==> src/rtl/alu_cmd_issuer.sv <==
// Command issuer: queues ALU commands in a FIFO, drives an external combinational ALU, returns results.
// Latency: command accepted into an idle block appears on rsp_valid two cycles later; one response per 2 cycles.
// Backpressure: cmd_ready drops while the FIFO is full; rsp_* hold stable until rsp_ready.
// Optional accumulator operand source: define ALU_CMD_ISSUER_ACC_EN.
module alu_cmd_issuer #(
    parameter int DEPTH = 4
) (
    input  logic        clk,
    input  logic        rst_n,
    input  logic        cmd_valid,
    output logic        cmd_ready,
    input  logic [2:0]  cmd_opcode,
    input  logic [15:0] cmd_a,
    input  logic [15:0] cmd_b,
    input  logic        cmd_c,
    input  logic        cmd_use_acc,
    output logic [2:0]  alu_opcode,
    output logic [15:0] alu_a,
    output logic [15:0] alu_b,
    output logic        alu_c,
    input  logic [15:0] alu_w,
    input  logic        alu_zero,
    input  logic        alu_negative,
    output logic        rsp_valid,
    input  logic        rsp_ready,
    output logic [15:0] rsp_w,
    output logic        rsp_zero,
    output logic        rsp_negative,
    output logic        rsp_illegal,
    output logic        busy
);

    localparam int AW = (DEPTH > 1) ? $clog2(DEPTH) : 1;

    typedef struct packed {
        logic [2:0]  opcode;
        logic [15:0] a;
        logic [15:0] b;
        logic        c;
        logic        use_acc;
    } cmd_t;

    typedef enum logic [1:0] {
        IDLE  = 2'd0,
        DRIVE = 2'd1,
        RESP  = 2'd2
    } state_t;

    state_t         state, state_nxt;
    cmd_t           mem [DEPTH];
    cmd_t           cmd_in;
    cmd_t           head;
    logic [AW-1:0]  wr_ptr, rd_ptr;
    logic [AW:0]    count;
    logic           full, empty;
    logic           push, pop;
    logic           capture, rsp_clr;
    logic [15:0]    a_sel;

    assign cmd_in.opcode  = cmd_opcode;
    assign cmd_in.a       = cmd_a;
    assign cmd_in.b       = cmd_b;
    assign cmd_in.c       = cmd_c;
    assign cmd_in.use_acc = cmd_use_acc;

    assign full      = (count == (AW+1)'(DEPTH));
    assign empty     = (count == '0);
    assign cmd_ready = !full;
    assign push      = cmd_valid && cmd_ready;
    assign head      = mem[rd_ptr];
    assign busy      = (state != IDLE) || !empty;

    // Storage is not reset; count/pointers alone define validity.
    always_ff @(posedge clk) begin
        if (push) begin
            mem[wr_ptr] <= cmd_in;
        end
    end

    always_ff @(posedge clk or negedge rst_n) begin
        if (!rst_n) begin
            wr_ptr <= '0;
            rd_ptr <= '0;
            count  <= '0;
        end else begin
            if (push) wr_ptr <= wr_ptr + 1'b1;
            if (pop)  rd_ptr <= rd_ptr + 1'b1;
            case ({push, pop})
                2'b10:   count <= count + 1'b1;
                2'b01:   count <= count - 1'b1;
                default: count <= count;
            endcase
        end
    end

    always_ff @(posedge clk or negedge rst_n) begin
        if (!rst_n) state <= IDLE;
        else        state <= state_nxt;
    end

    always_comb begin
        state_nxt = state;
        case (state)
            IDLE:    if (!empty) state_nxt = DRIVE;
            DRIVE:   state_nxt = RESP;
            RESP:    if (rsp_ready) state_nxt = empty ? IDLE : DRIVE;
            default: state_nxt = IDLE;
        endcase
    end

    always_comb begin
        pop     = 1'b0;
        capture = 1'b0;
        rsp_clr = 1'b0;
        case (state)
            IDLE:  pop = !empty;
            DRIVE: capture = 1'b1;
            RESP: begin
                rsp_clr = rsp_ready;
                pop     = rsp_ready && !empty;
            end
            default: ;
        endcase
    end

`ifdef ALU_CMD_ISSUER_ACC_EN
    logic [15:0] acc;

    always_ff @(posedge clk or negedge rst_n) begin
        if (!rst_n)       acc <= '0;
        else if (capture) acc <= alu_w;
    end

    assign a_sel = head.use_acc ? acc : head.a;
`else
    logic unused_use_acc;
    assign unused_use_acc = head.use_acc;
    assign a_sel = head.a;
`endif

    // alu_* only change on pop, so they keep the last issued command while idle.
    always_ff @(posedge clk or negedge rst_n) begin
        if (!rst_n) begin
            alu_opcode <= '0;
            alu_a      <= '0;
            alu_b      <= '0;
            alu_c      <= 1'b0;
        end else if (pop) begin
            alu_opcode <= head.opcode;
            alu_a      <= a_sel;
            alu_b      <= head.b;
            alu_c      <= head.c;
        end
    end

    always_ff @(posedge clk or negedge rst_n) begin
        if (!rst_n) begin
            rsp_valid    <= 1'b0;
            rsp_w        <= '0;
            rsp_zero     <= 1'b0;
            rsp_negative <= 1'b0;
            rsp_illegal  <= 1'b0;
        end else if (capture) begin
            rsp_valid    <= 1'b1;
            rsp_w        <= alu_w;
            rsp_zero     <= alu_zero;
            rsp_negative <= alu_negative;
            rsp_illegal  <= (alu_opcode == 3'd7);
        end else if (rsp_clr) begin
            rsp_valid    <= 1'b0;
        end
    end

endmodule

==> config.mk <==
export PLATFORM = asap7
export DESIGN_NAME = alu_cmd_issuer
export DESIGN_NICKNAME = d
export VERILOG_FILES = /design/src/rtl/alu_cmd_issuer.sv
export SDC_FILE = /design/constraint.sdc
export NUM_CORES = 1
export LEC_CHECK = 0
export ABC_AREA = 1
export BUFFER_PORTS_ARGS = -buffer_cell BUFx2_ASAP7_75t_R
export CAP_MARGIN = 15
export CORE_MARGIN = 1
export CORE_UTILIZATION = 50
export CORNER = WC
export DETAILED_ROUTE_END_ITERATION = 8
export PLACE_DENSITY = 0.71
export SLEW_MARGIN = 25
export SYNTH_ARGS = -nofsm -noshare
export SYNTH_HDL_FRONTEND = slang
export SYNTH_SLANG_ARGS = --single-unit
==> constraint.sdc <==
# times in ps, capacitances in fF
create_clock -name clk -period 780 [get_ports clk]
set_clock_uncertainty 20 [all_clocks]
set_input_delay 156 -clock clk [delete_from_list [all_inputs] [get_ports clk]]
set_output_delay 156 -clock clk [all_outputs]
set_load 0.5 [all_outputs]
### Word level (Yosys, flattened, before mapping)

Memory sizes are Yosys's and may differ from the RTL's. A register that Yosys moved wholly into a read port is not among the register bits.
Cells that the tools add are included.

| cells by class | value |
|---|---|
| reductions and logical operators | 12 |
| multiplexer cells | 12 |
| multipliers | 0 |
| $add $sub $neg | 4 |
| bitwise gates (word level) | 0 |
| equal/unequal tests | 8 |
| shift-type cells | 0 |
| order comparisons | 0 |
| divide/modulo/power cells | 0 |

Operator list:

| operator | count |
|---|---|
| 2-to-1 mux 1 bit | 7 |
| equality test 3 bit (second input constant) | 2 |
| one-hot mux 2 bit (3 select lines) | 1 |
| one-hot mux 3 bit (2 select lines) | 1 |
| nonzero test 2 bit | 3 |
| adder 2 x 1 -> 2 bit (second input constant) | 2 |
| equality test 2 x 1 -> 1 bit (second input constant) | 2 |
| equality test 2 bit (second input constant) | 2 |
| 2-to-1 mux 2 bit | 2 |
| != test 2 bit (second input constant) | 2 |
| adder 3 x 1 -> 3 bit (second input constant) | 1 |
| zero test 1 bit | 3 |
| zero test 3 bit | 1 |
| subtractor 3 x 1 -> 3 bit (second input constant) | 1 |
| logical AND 1 bit | 2 |
| zero test 2 bit | 1 |
| one-hot mux 1 bit (2 select lines) | 1 |
| AND reduction 2 bit | 1 |
| logical OR 1 bit | 1 |

| storage, ports and cells | value |
|---|---|
| RAM bits | 148 |
| bits in latches | 0 |
| bits of input ports | 59 |
| memories kept | 1 |
| output and inout bits | 58 |
| bits in registers | 29 |
| memory bits (read-only) | 0 |
| logic and storage cells | 46 |

Memories:

| memory | depth | width | read ports | clocked after memory_dff | write ports | RTL line | text |
|---|---|---|---|---|---|---|---|
| mem | 4 | 37 | 1 | 1 | 1 | 50 | `cmd_t mem [DEPTH];` |

### Depth between registers and ports, before layout

Gate-level depths: netlist of the first run.

| logic depth | value |
|---|---|
| depth after elaboration | 6 |
| mapped depth | 8 |
| gate-level depth less buffers | 6 |

### Worst setup path before layout of the first run

No wires, ideal clock.

| timing path | value |
|---|---|
| path type | input port to flip-flop |
| from | input rsp_ready |
| to | register alu_a[10] (read register of mem) |
| data required time | 720.9 ps |
| cell stages on the path | 6 |
| library setup time | 39.1 ps |
| path buffers | 1 |
| slack | 348.0 ps |
| arrival time | 372.9 ps |
| cells stage by stage | INVx1 AOI21x1 NAND2x1 BUFx2 NAND2x1 OAI21x1 |

| between the ends | value |
|---|---|
| word-level cells in the longest chain between the ends | 2 |

RTL lines:

| what | RTL line | text |
|---|---|---|
| from (decl) | 25 | `input logic rsp_ready,` |
| logical AND 1 bit | 120 | `pop = rsp_ready && !empty;` |
| one-hot mux 1 bit (2 select lines) | 115 | `case (state)` |
| to (decl) | 18 | `output logic [15:0] alu_a,` |

Every way passes these cells.
A chain may end at the register's enable or synchronous reset.

### Worst setup path in the final report of the first run

| timing path | value |
|---|---|
| from | register count[0] |
| to | output cmd_ready |

| between the ends | value |
|---|---|
| word-level cells in the longest chain between the ends | 2 |

RTL lines:

| what | RTL line | text |
|---|---|---|
| from (decl) | 54 | `logic [AW:0] count;` |
| from (signal assigned) | 89 | `2'b10: count <= count + 1'b1;` |
| from (signal assigned) | 90 | `2'b01: count <= count - 1'b1;` |
| from (signal assigned) | 91 | `default: count <= count;` |
| equality test 3 bit | 66 | `assign full = (count == (AW+1)'(DEPTH));` |
| zero test 1 bit | 68 | `assign cmd_ready = !full;` |
| to (decl) | 11 | `output logic cmd_ready,` |

Every way passes these cells.

==> out/metrics.csv, run 1 <==
metric,value,unit
status,completed,
layout-area-overhead-vs-synth,13.1,%
die_width,18.9,um
path_common_cell,NAND2x1,
synth_sequential_area_ratio,46.6,%
pwr_density_cell,8940,nW/um^2
fillerInstances,1488,
post_route_cells_drive_above_1_share,20.2,%
root_buffer,BUFx4,
grt_util_m2,22.1,%
floorplan.initialDensity,50.7,%
syn_avg_cell_area,0.136,um^2
worst_hold_startpoint,alu_w[10],
grt_remaining_overflow,0,
floorplan.die.height,18.9,um
floorplan.core_area,282,um^2
worst_path_max_delay_cell,DFFASRHQNx1,
cts.repair_timing.setup_buffer_count,0,
power.ir.vdd_worst,0.00300,V
fp-row-count,62,
detailedPlace.worstSlack,238,ps
timing.max_cap.violations,0,
final_util,57.3,%
grt_setup_unrepaired,false,
detail_route.wl_per_cell,1.95,um
setup_violations,0,
worstSkewPairLatency,141,ps
place_hpwl,1.69,mm
rr_startpoint,count[0]$_DFFE_PN0P_,
relative_slew_slack,30.6,%
critical_path_required,604,ps
die-area,357,um^2
design.final.nets,1267,
wl,2.63,mm
cts.repair.resized,0,
timing.hold.worst.class,in -> reg,
layout_worst_path_cycle_share,76.4,%
crit_type,reg -> out,
synth.ff_latch_count,209,
first_global_vias,8638,
drt.antenna.violating_nets,0,
antenna_cells_inserted,0,
final_period_minus_worst_setup_slack,596,ps
detailedRoute.firstPassIterationCount,4,
synth_cell_types,25,
slew_worst_pin,222,ps
maxClockFrequency,1680,MHz
numPlacedInstances,1304,
endpoint_kind,output port,
grt.m4_usage,2.11,%
ys.warnings.count,1,
finalNonFillerCells,1351,
num_vias,9259,
synth.top_cell.area_share,29.4,%
timing.critical_path.from_type,flop,
yosysTopAreaCell,DFFHQNx1,
grt.total_usage,8.93,%
report.final.hold_viol_count,0,
path_cells,"NAND2x1, INVx1, NAND2x1, BUFx2",
drt_iter0_drc,137,
worst-endpoint-arrival,420,ps
smallest_setup_slack_after_layout,184,ps
tritoncts,built,
clock-sinks,209,
cts.path.max_buffers,3,
grt_start_max_net_pins,67,
detail_route.vias_per_cell,6.85,
post_synth_instance_area,143,um^2
cts_hold_buf,0,
post_synth_inst_count,1053,
final.setup.tns,0,ps
family_with_the_most_delay_on_the_worst_path,flip-flops,
register_clock_pin_slew_on_the_reported_worst_setup_and_hold_paths,24,ps
timing.critical_path.fanout_max,5,
drc_errors,0,
static-leakage-power,1.64,uW
grt_first_pass_wirelength,4.24,mm
biggest_area_contributors_in_the_synthesized_netlist,"DFFHQNx1, DFFASRHQNx1, OAI21x1, AO21x1, NAND2x1",
globalRoutem3Util,17.6,%
portBuffers,115,
cts_max_level,1,
finalMaxSlewViolations,0,
critical_path.startpoint,count[0]$_DFFE_PN0P_,
globalplace.congestion,0.529,
critical_path.max_stage_delay,128,ps
grt_most_used_layer,M2,
cp.buffers_inverters,2,
cts_made_buffers,26,
io-pin-count,117,
[Yosys cell counts]
master and instances:
NOR2x1 49, NAND3x1 2, NAND2x2 4, OR3x1 2
BUFx3 16, NOR3x1 1, BUFx4f 9, XOR2x2 4
BUFx6f 6, BUFx4 1, BUFx2 46, AND3x1 1
INVx1 145, OAI21x1 191, NAND2x1 87, NOR2x2 2
OA22x2 3, AND2x2 6, DFFHQNx1 144, TIEHIx1 1
AO22x1 1, AO21x1 173, OA21x2 39, DFFASRHQNx1 65
AOI21x1 55
[routing by layer]
layer / routed length [um] / vias to the layer above
M7: 0 / -
M6: 0 / 0
M3: 1250 / 458
M1: - / 3669
M5: 65 / 0
M4: 239 / 83
M2: 1080 / 5049
[power by group]
group	internal [uW]	switching (uW)	leakage (uW)
combinational	304	390	0.930
sequential	472	64.7	0.586
clock	126	85.5	0.124
[kinds of logic after synthesis]
family / Yosys count / synth area share [%]
compound gates: 462 / 33.9
xor+xnor: 4 / 0.449
buf+inv: 223 / 9.19
flops: 209 / 46.6
other cells: 1 / 0.0306
simple gates: 154 / 9.83
[through the flow]
| stage | hold WS (ps) | power [uW] | instance area [um^2] |
|---|---|---|---|
| after global placement | 62.1 | 1220 | 153 |
| after floorplan | 59.1 | 1140 | 146 |
| after CTS | 20.4 | 1450 | 162 |
| final | 24.6 | 1440 | 162 |
| after detailed placement | 62.9 | 1240 | 155 |
| after global routing | 15.2 | 1500 | 162 |
[cell type report]
cell class | count | area, um^2 | area share (%)
timing repair buffer | 141 | 12.1 | 7.52
tie | 65 | 2.84 | 1.76
clock inverter | 1 | 0.0437 | 0.0271
clock buffer | 46 | 6.79 | 4.21
sequential | 209 | 66.6 | 41.2
multi-input combinational | 620 | 63.1 | 39.0
tap | 124 | 3.62 | 2.24
inverter | 145 | 6.43 | 3.98
[path summary, 6_finish.rpt]
kind                                         end  slack [ps]  depth (start not counted)
setup / recovery                       cmd_ready         184                          4
hold / removal             rsp_w[10]$_DFFE_PN0P_          25                          2
setup reg to reg            mem[3][32]$_DFFE_PP_         222                          6
hold reg to reg            alu_b[12]$_DFFE_PN0P_          61                          1
max in group asynchronous  alu_a[13]$_DFFE_PN0P_         550                          2
min in group asynchronous   count[2]$_DFFE_PN0P_          25                          1
[cells in the final DEF, fill, tap and decap left out, types with 2 or more instances in the layout]
cell         netlist  final
AND2x2             6      6
AO21x1           173    173
AOI21x1           55     55
BUFx10             0      9
BUFx16f            0      2
BUFx2             46    128
BUFx3             16      7
BUFx4              1      3
BUFx4f             9      4
BUFx5              0      3
BUFx6f             6      4
BUFx8              0     26
DFFASRHQNx1       65     65
DFFHQNx1         144    144
INVx1            145    143
NAND2x1           87     87
NAND2x2            4      4
NAND3x1            2      2
NOR2x1            49     49
NOR2x2             2      2
OA21x2            39     39
OA22x2             3      3
OAI21x1          191    191
OR3x1              2      2
TIEHIx1            1     65
XOR2x2             4      4
[flip-flops by register name (all words and copies together), names as in the netlist]
register,flops
count,3
wr_ptr,2
rsp_negative,1
rsp_illegal,1
alu_b,16
mem,144
rsp_zero,1
alu_a,16
rd_ptr,2
alu_opcode,3
rsp_w,16
state,2
alu_c,1
rsp_valid,1
Note: power is estimated with default switching activity, not from simulation.
==> run 2, diff against run 1 <==
ABC_AREA = 0   (was 1)
clock period = 570 ps   (was 780 ps; I/O delays follow)
==> run 2 against run 1 <==
First-iteration DRC count grew 45%; register-to-register slack lost 130 ps; hold slack lost 18 ps; largest power group unchanged; power grew 34%; sequential cell count is the same.
==> out/metrics.csv, run 2 <==
metric,value,unit
status,completed,
report.final.hold_viol_count,0,
tritoncts,built,
design.final.nets,1277,
leading_cell_type_in_the_layout_fill_and_taps_excluded,BUFx2,
yosysTopAreaCell,DFFHQNx1,
mostFrequentLayoutCells,"BUFx2, DFFHQNx1, INVx1",
floorplan.die.height,18.6,um
setup_violations,0,
pwr_density_cell,12200,nW/um^2
synth.most_common_cell,DFFHQNx1,
first_global_vias,8515,
worst-endpoint-arrival,411,ps
m4RoutedLength,214,um
fin_total_pwr,1930,uW
static-leakage-power,1.64,uW
register_clock_pin_slew_on_the_reported_worst_setup_and_hold_paths,24,ps
portBuffers,115,
layout_worst_path_cycle_share,95.7,%
critical_path.max_stage_delay,119,ps
path_cells,"AND3x2, AND3x1, INVx1, BUFx2",
grt_setup_unrepaired,false,
detailedPlace.worstSlack,84.0,ps
synthTopCellsByCount,"DFFHQNx1, INVx1, AO21x2, OA211x2, NOR2x1",
die_width,18.6,um
worstSkewPairLatency,142,ps
cts.repair_timing.setup_buffer_count,0,
fp-row-count,61,
endpoint_kind,output port,
final_period_minus_worst_setup_slack,545,ps
grt_first_pass_wirelength,4.14,mm
timing.critical_path.from_type,flop,
final_util,58.1,%
io-pin-count,117,
timing.critical_path.fanout_max,5,
timing.hold.ws,6.27,ps
synth-async-reset-ratio,31.1,%
layout-area-overhead-vs-synth,15.1,%
syn_avg_cell_area,0.137,um^2
drc_errors,0,
detail_route.wl_per_cell,1.92,um
clock-sinks,209,
regMostFlops,mem,
post_synth_inst_count,1007,
synth.top_cell.area_share,30.5,%
grt.total_usage,9.04,%
timing.max_cap.violations,0,
synth-main-ff-cell,DFFHQNx1,
num_vias,9137,
grt_start_max_net_pins,69,
place_hpwl,1.58,mm
maxClockFrequency,1830,MHz
cp.buffers_inverters,2,
drt_iter0_drc,198,
ys.warnings.count,1,
detail_route.wirelength.m2,1.07,mm
critical_path_required,436,ps
relative_slew_slack,27.8,%
synth.ff_latch_count,209,
finalMaxSlewViolations,0,
fillerInstances,1494,
grt_remaining_overflow,0,
globalplace.congestion,0.540,
final.setup.tns,0,ps
floorplan.core_area,273,um^2
power.ir.vdd_worst,0.00658,V
worst_path_max_delay_cell,DFFASRHQNx1,
synth_sequential_area_ratio,48.3,%
root_buffer,BUFx4,
cts_max_level,1,
family_with_the_most_delay_on_the_worst_path,flip-flops,
drt.antenna.violating_nets,0,
detail_route.vias_per_cell,6.72,
post_route_cells_drive_above_1_share,38.0,%
wl,2.61,mm
synth_cell_types,31,
largest_reg_flops,144,
die-area,346,um^2
slew_worst_pin,231,ps
floorplan.initialDensity,50.5,%
dr_wl_m3,1.23,mm
cts.path.max_buffers,3,
timing.hold.worst.class,in -> async,
smallest_setup_slack_after_layout,24.7,ps
antenna_cells_inserted,0,
cts_made_buffers,26,
detailedRoute.firstPassIterationCount,3,
biggest_area_contributors_in_the_synthesized_netlist,"DFFHQNx1, DFFASRHQNx1, AO21x2, OA211x2, NOR2x1",
crit_type,reg -> out,
post_synth_instance_area,138,um^2
==> run 2: changes by cell type after synthesis, sizes merged, moves of 11 or more <==
cell / delta
OA211: +78
OAI21: -187
AOI21: -19
AO21: -11
AND3: +56
NOR2: +24
NAND2: -15
OR3: +37
==> run 2: area by class of cell <==
type | instances | area [um^2] | share of cell area (%)
clock inverters | 1 | 0.350 | 0.220
flip-flops and latches | 209 | 66.6 | 42.0
multi-input cells | 581 | 57.1 | 36.0
inverters | 139 | 6.14 | 3.87
well taps | 122 | 3.56 | 2.24
clock buffers | 47 | 7.20 | 4.54
tie cells | 65 | 2.84 | 1.79
repair buffers | 196 | 14.9 | 9.41
==> run 2: repair_timing <==
item,CTS,global route
endpoints found under the hold margin,150,0
endpoints found under the setup margin,0,1
hold buffers,57,0
resized for setup,0,1
==> run 2: through the flow <==
step                cells  cell area (um^2)
floorplan            1071               141
detailed placement   1253               147
global placement     1253               147
CTS                  1358               158
finish               1360               159
global route         1360               159
==> run 2: power by group <==
| group | total, uW | leakage [uW] | switching (uW) | internal, uW |
|---|---|---|---|---|
| Clock | 307 | 0.135 | 120 | 187 |
| Combinational | 872 | 0.913 | 401 | 471 |
| Sequential | 753 | 0.595 | 98.6 | 653 |
| Total | 1930 | 1.64 | 620 | 1310 |
==> run 2: worst reg2reg max path, stage delays in order, from the launching register on <==
cell and delay [ps]:
DFFASRHQNx1 124, AND3x2 55, OR2x6 64, INVx3 75
BUFx3 72, OA21x2 42
==> run 2: kinds of logic after synthesis <==
logic type | after synthesis | share of synthesized area (%)
other | 1 | 0.0317
AOI/OAI and AO/OA | 320 | 24.2
and+or+nand+nor | 255 | 16.4
DFF | 209 | 48.3
buffers and inverters | 216 | 10.3
xor gates and xnor gates | 6 | 0.719
==> run 2: per-layer routing <==
layer	GRT usage, %	vias up	share of wire, %
M2	21.6	4966	41
M3	18.1	409	47
M5	2.38	0	3.5
M7	0	-	0
M1	-	3675	-
M4	2.30	87	8.2
M6	0	0	0
==> run 2: worst paths after layout <==
| kind | startpoint | cells after the start | slack, ps | end |
|---|---|---|---|---|
| worst max-delay path | count[0]$_DFFE_PN0P_ | 4 | 25 | busy |
| min in group clk | cmd_a[12] | 3 | 15 | mem[3][30]$_DFFE_PP_ |
| max in group asynchronous | rst_n | 3 | 441 | alu_b[10]$_DFFE_PN0P_ |
| worst min register to register | rsp_illegal$_DFFE_PN0P_ | 1 | 64 | rsp_illegal$_DFFE_PN0P_ |
| worst min-delay path | rst_n | 3 | 6 | rd_ptr[1]$_DFFE_PN0P_ |
| worst max register to register | count[1]$_DFFE_PN0P_ | 5 | 87 | alu_b[0]$_DFFE_PN0P_ |
==> run 3, diff against run 2 <==
PLACE_DENSITY = 0.82   (was 0.71)
==> run 3 against run 2 <==
Die area did not move; via count up 2.5%; clock power shrank 12%; largest power group unchanged.
==> out/metrics.csv, run 3 (synthesized netlist as in run 2, its figures left out) <==
metric,value,unit
largest_reg_flops,144,
post_route_cells_drive_above_1_share,38.3,%
drt.antenna.violating_nets,0,
timing.critical_path.from_type,flop,
layout_worst_path_cycle_share,95.4,%
tritoncts,built,
num_vias,9362,
internal-power,1290,uW
grt_first_pass_wirelength,4.20,mm
grt.total_usage,9.21,%
relative_slew_slack,29.5,%
portBuffers,115,
finalMaxSlewViolations,0,
detailedRoute.firstPassIterationCount,4,
pwr-share-seq,39.3,%
place_hpwl,1.64,mm
cts_max_level,1,
clock-sinks,209,
total_switching_power,627,uW
cts.path.max_buffers,3,
timing.critical_path.fanout_max,5,
register_clock_pin_slew_on_the_reported_worst_setup_and_hold_paths,23,ps
report.final.hold_viol_count,0,
floorplan.initialDensity,50.5,%
clockPowerShare,14.1,%
first_global_vias,8612,
status,completed,
leading_cell_type_in_the_layout_fill_and_taps_excluded,BUFx2,
final_period_minus_worst_setup_slack,544,ps
fp-row-count,61,
grt_remaining_overflow,0,
design.final.nets,1286,
endpoint_kind,output port,
worst-endpoint-arrival,410,ps
regMostFlops,mem,
static-leakage-power,1.65,uW
drc_errors,0,
wl,2.68,mm
maxClockFrequency,1840,MHz
io-pin-count,117,
crit_type,reg -> out,
cts_made_buffers,26,
grt_setup_unrepaired,false,
slew_worst_pin,226,ps
die-area,346,um^2
timing.max_cap.violations,0,
power.ir.vdd_worst,0.00611,V
detail_route.wl_per_cell,1.96,um
drt_iter0_drc,169,
layout-area-overhead-vs-synth,15.4,%
antenna_cells_inserted,0,
critical_path_required,436,ps
power.share.combinational,46.7,%
globalplace.congestion,0.539,
rrSetupSlack,84,ps
root_buffer,BUFx4,
die_width,18.6,um
fin_total_pwr,1920,uW
mostFrequentLayoutCells,"BUFx2, DFFHQNx1, INVx1",
floorplan.die.height,18.6,um
grt_start_max_net_pins,102,
power.share.switching,32.7,%
final.setup.tns,0,ps
setup_violations,0,
floorplan.core_area,273,um^2
worstSkewPairLatency,141,ps
pwr_density_cell,12100,nW/um^2
detail_route.vias_per_cell,6.84,
timing.hold.worst.class,in -> async,
## run 3: routing by layer
metal | vias to the layer above | wire (um) | global-route usage (%) | share of wire [%]
M4 | 98 | 276 | 2.17 | 10
M7 | - | 0 | 0 | 0
M2 | 5053 | 973 | 20.8 | 36
M5 | 0 | 92 | 2.43 | 3.4
M3 | 519 | 1330 | 19.6 | 50
M1 | 3692 | - | - | -
M6 | 0 | 0 | 0 | 0
## run 3: worst paths after layout
kind | cells past startpoint | endpoint | from
min in group clk | 3 | mem[3][21]$_DFFE_PP_ | cmd_a[3]
max in group asynchronous | 4 | wr_ptr[1]$_DFFE_PN0P_ | rst_n
max reg2reg | 5 | alu_a[10]$_DFFE_PN0P_ | count[1]$_DFFE_PN0P_
min | 3 | alu_b[4]$_DFFE_PN0P_ | rst_n
max | 4 | busy | count[0]$_DFFE_PN0P_
min reg2reg | 1 | rsp_illegal$_DFFE_PN0P_ | rsp_illegal$_DFFE_PN0P_
## run 3: cell type report
cell class	instances	area (um^2)
fillers	1391	114
flip-flops and latches	209	66.6
multi-input cells	581	57.1
repair buffers	205	16.4
inverters	139	6.14
clock buffers	44	6.12
well taps	122	3.56
tie cells	65	2.84
clock inverters	3	0.408
## run 3: worst max-delay path, stage by stage (launching register included)
cell	delay, ps
DFFASRHQNx1	117
AND3x2	67
AND3x1	40
INVx1	15
BUFx2	29
## run 3: power by group through the flow
stage	logic [uW]	registers, uW	clock network [uW]
finish	896	754	270
global route	944	764	285
CTS	878	754	273
detailed placement	870	765	0
global placement	858	762	0
floorplan	786	755	0
## run 3: what timing repair did
item / CTS / global route
endpoints found under the setup margin: 0 / 1
hold buffers: 43 / 15
setup buffers: 0 / 0
endpoints found under the hold margin: 143 / 15
resized for setup: 0 / 1
## run 3: stage by stage
| step | cells | setup WS (ps) | hold WS, ps | util [%] | cell area [um^2] |
|---|---|---|---|---|---|
| detailed placement | 1255 | 78.8 | 63.5 | 53.8 | 147 |
| floorplan | 1071 | 174 | 59.1 | - | 141 |
| global route | 1368 | 8.69 | 7.03 | 58.3 | 159 |
| global placement | 1255 | 81.2 | 61.9 | 53.8 | 147 |
| finish | 1368 | 26.4 | 11.7 | 58.3 | 159 |
| CTS | 1345 | 9.08 | 0.0147 | 57.3 | 157 |
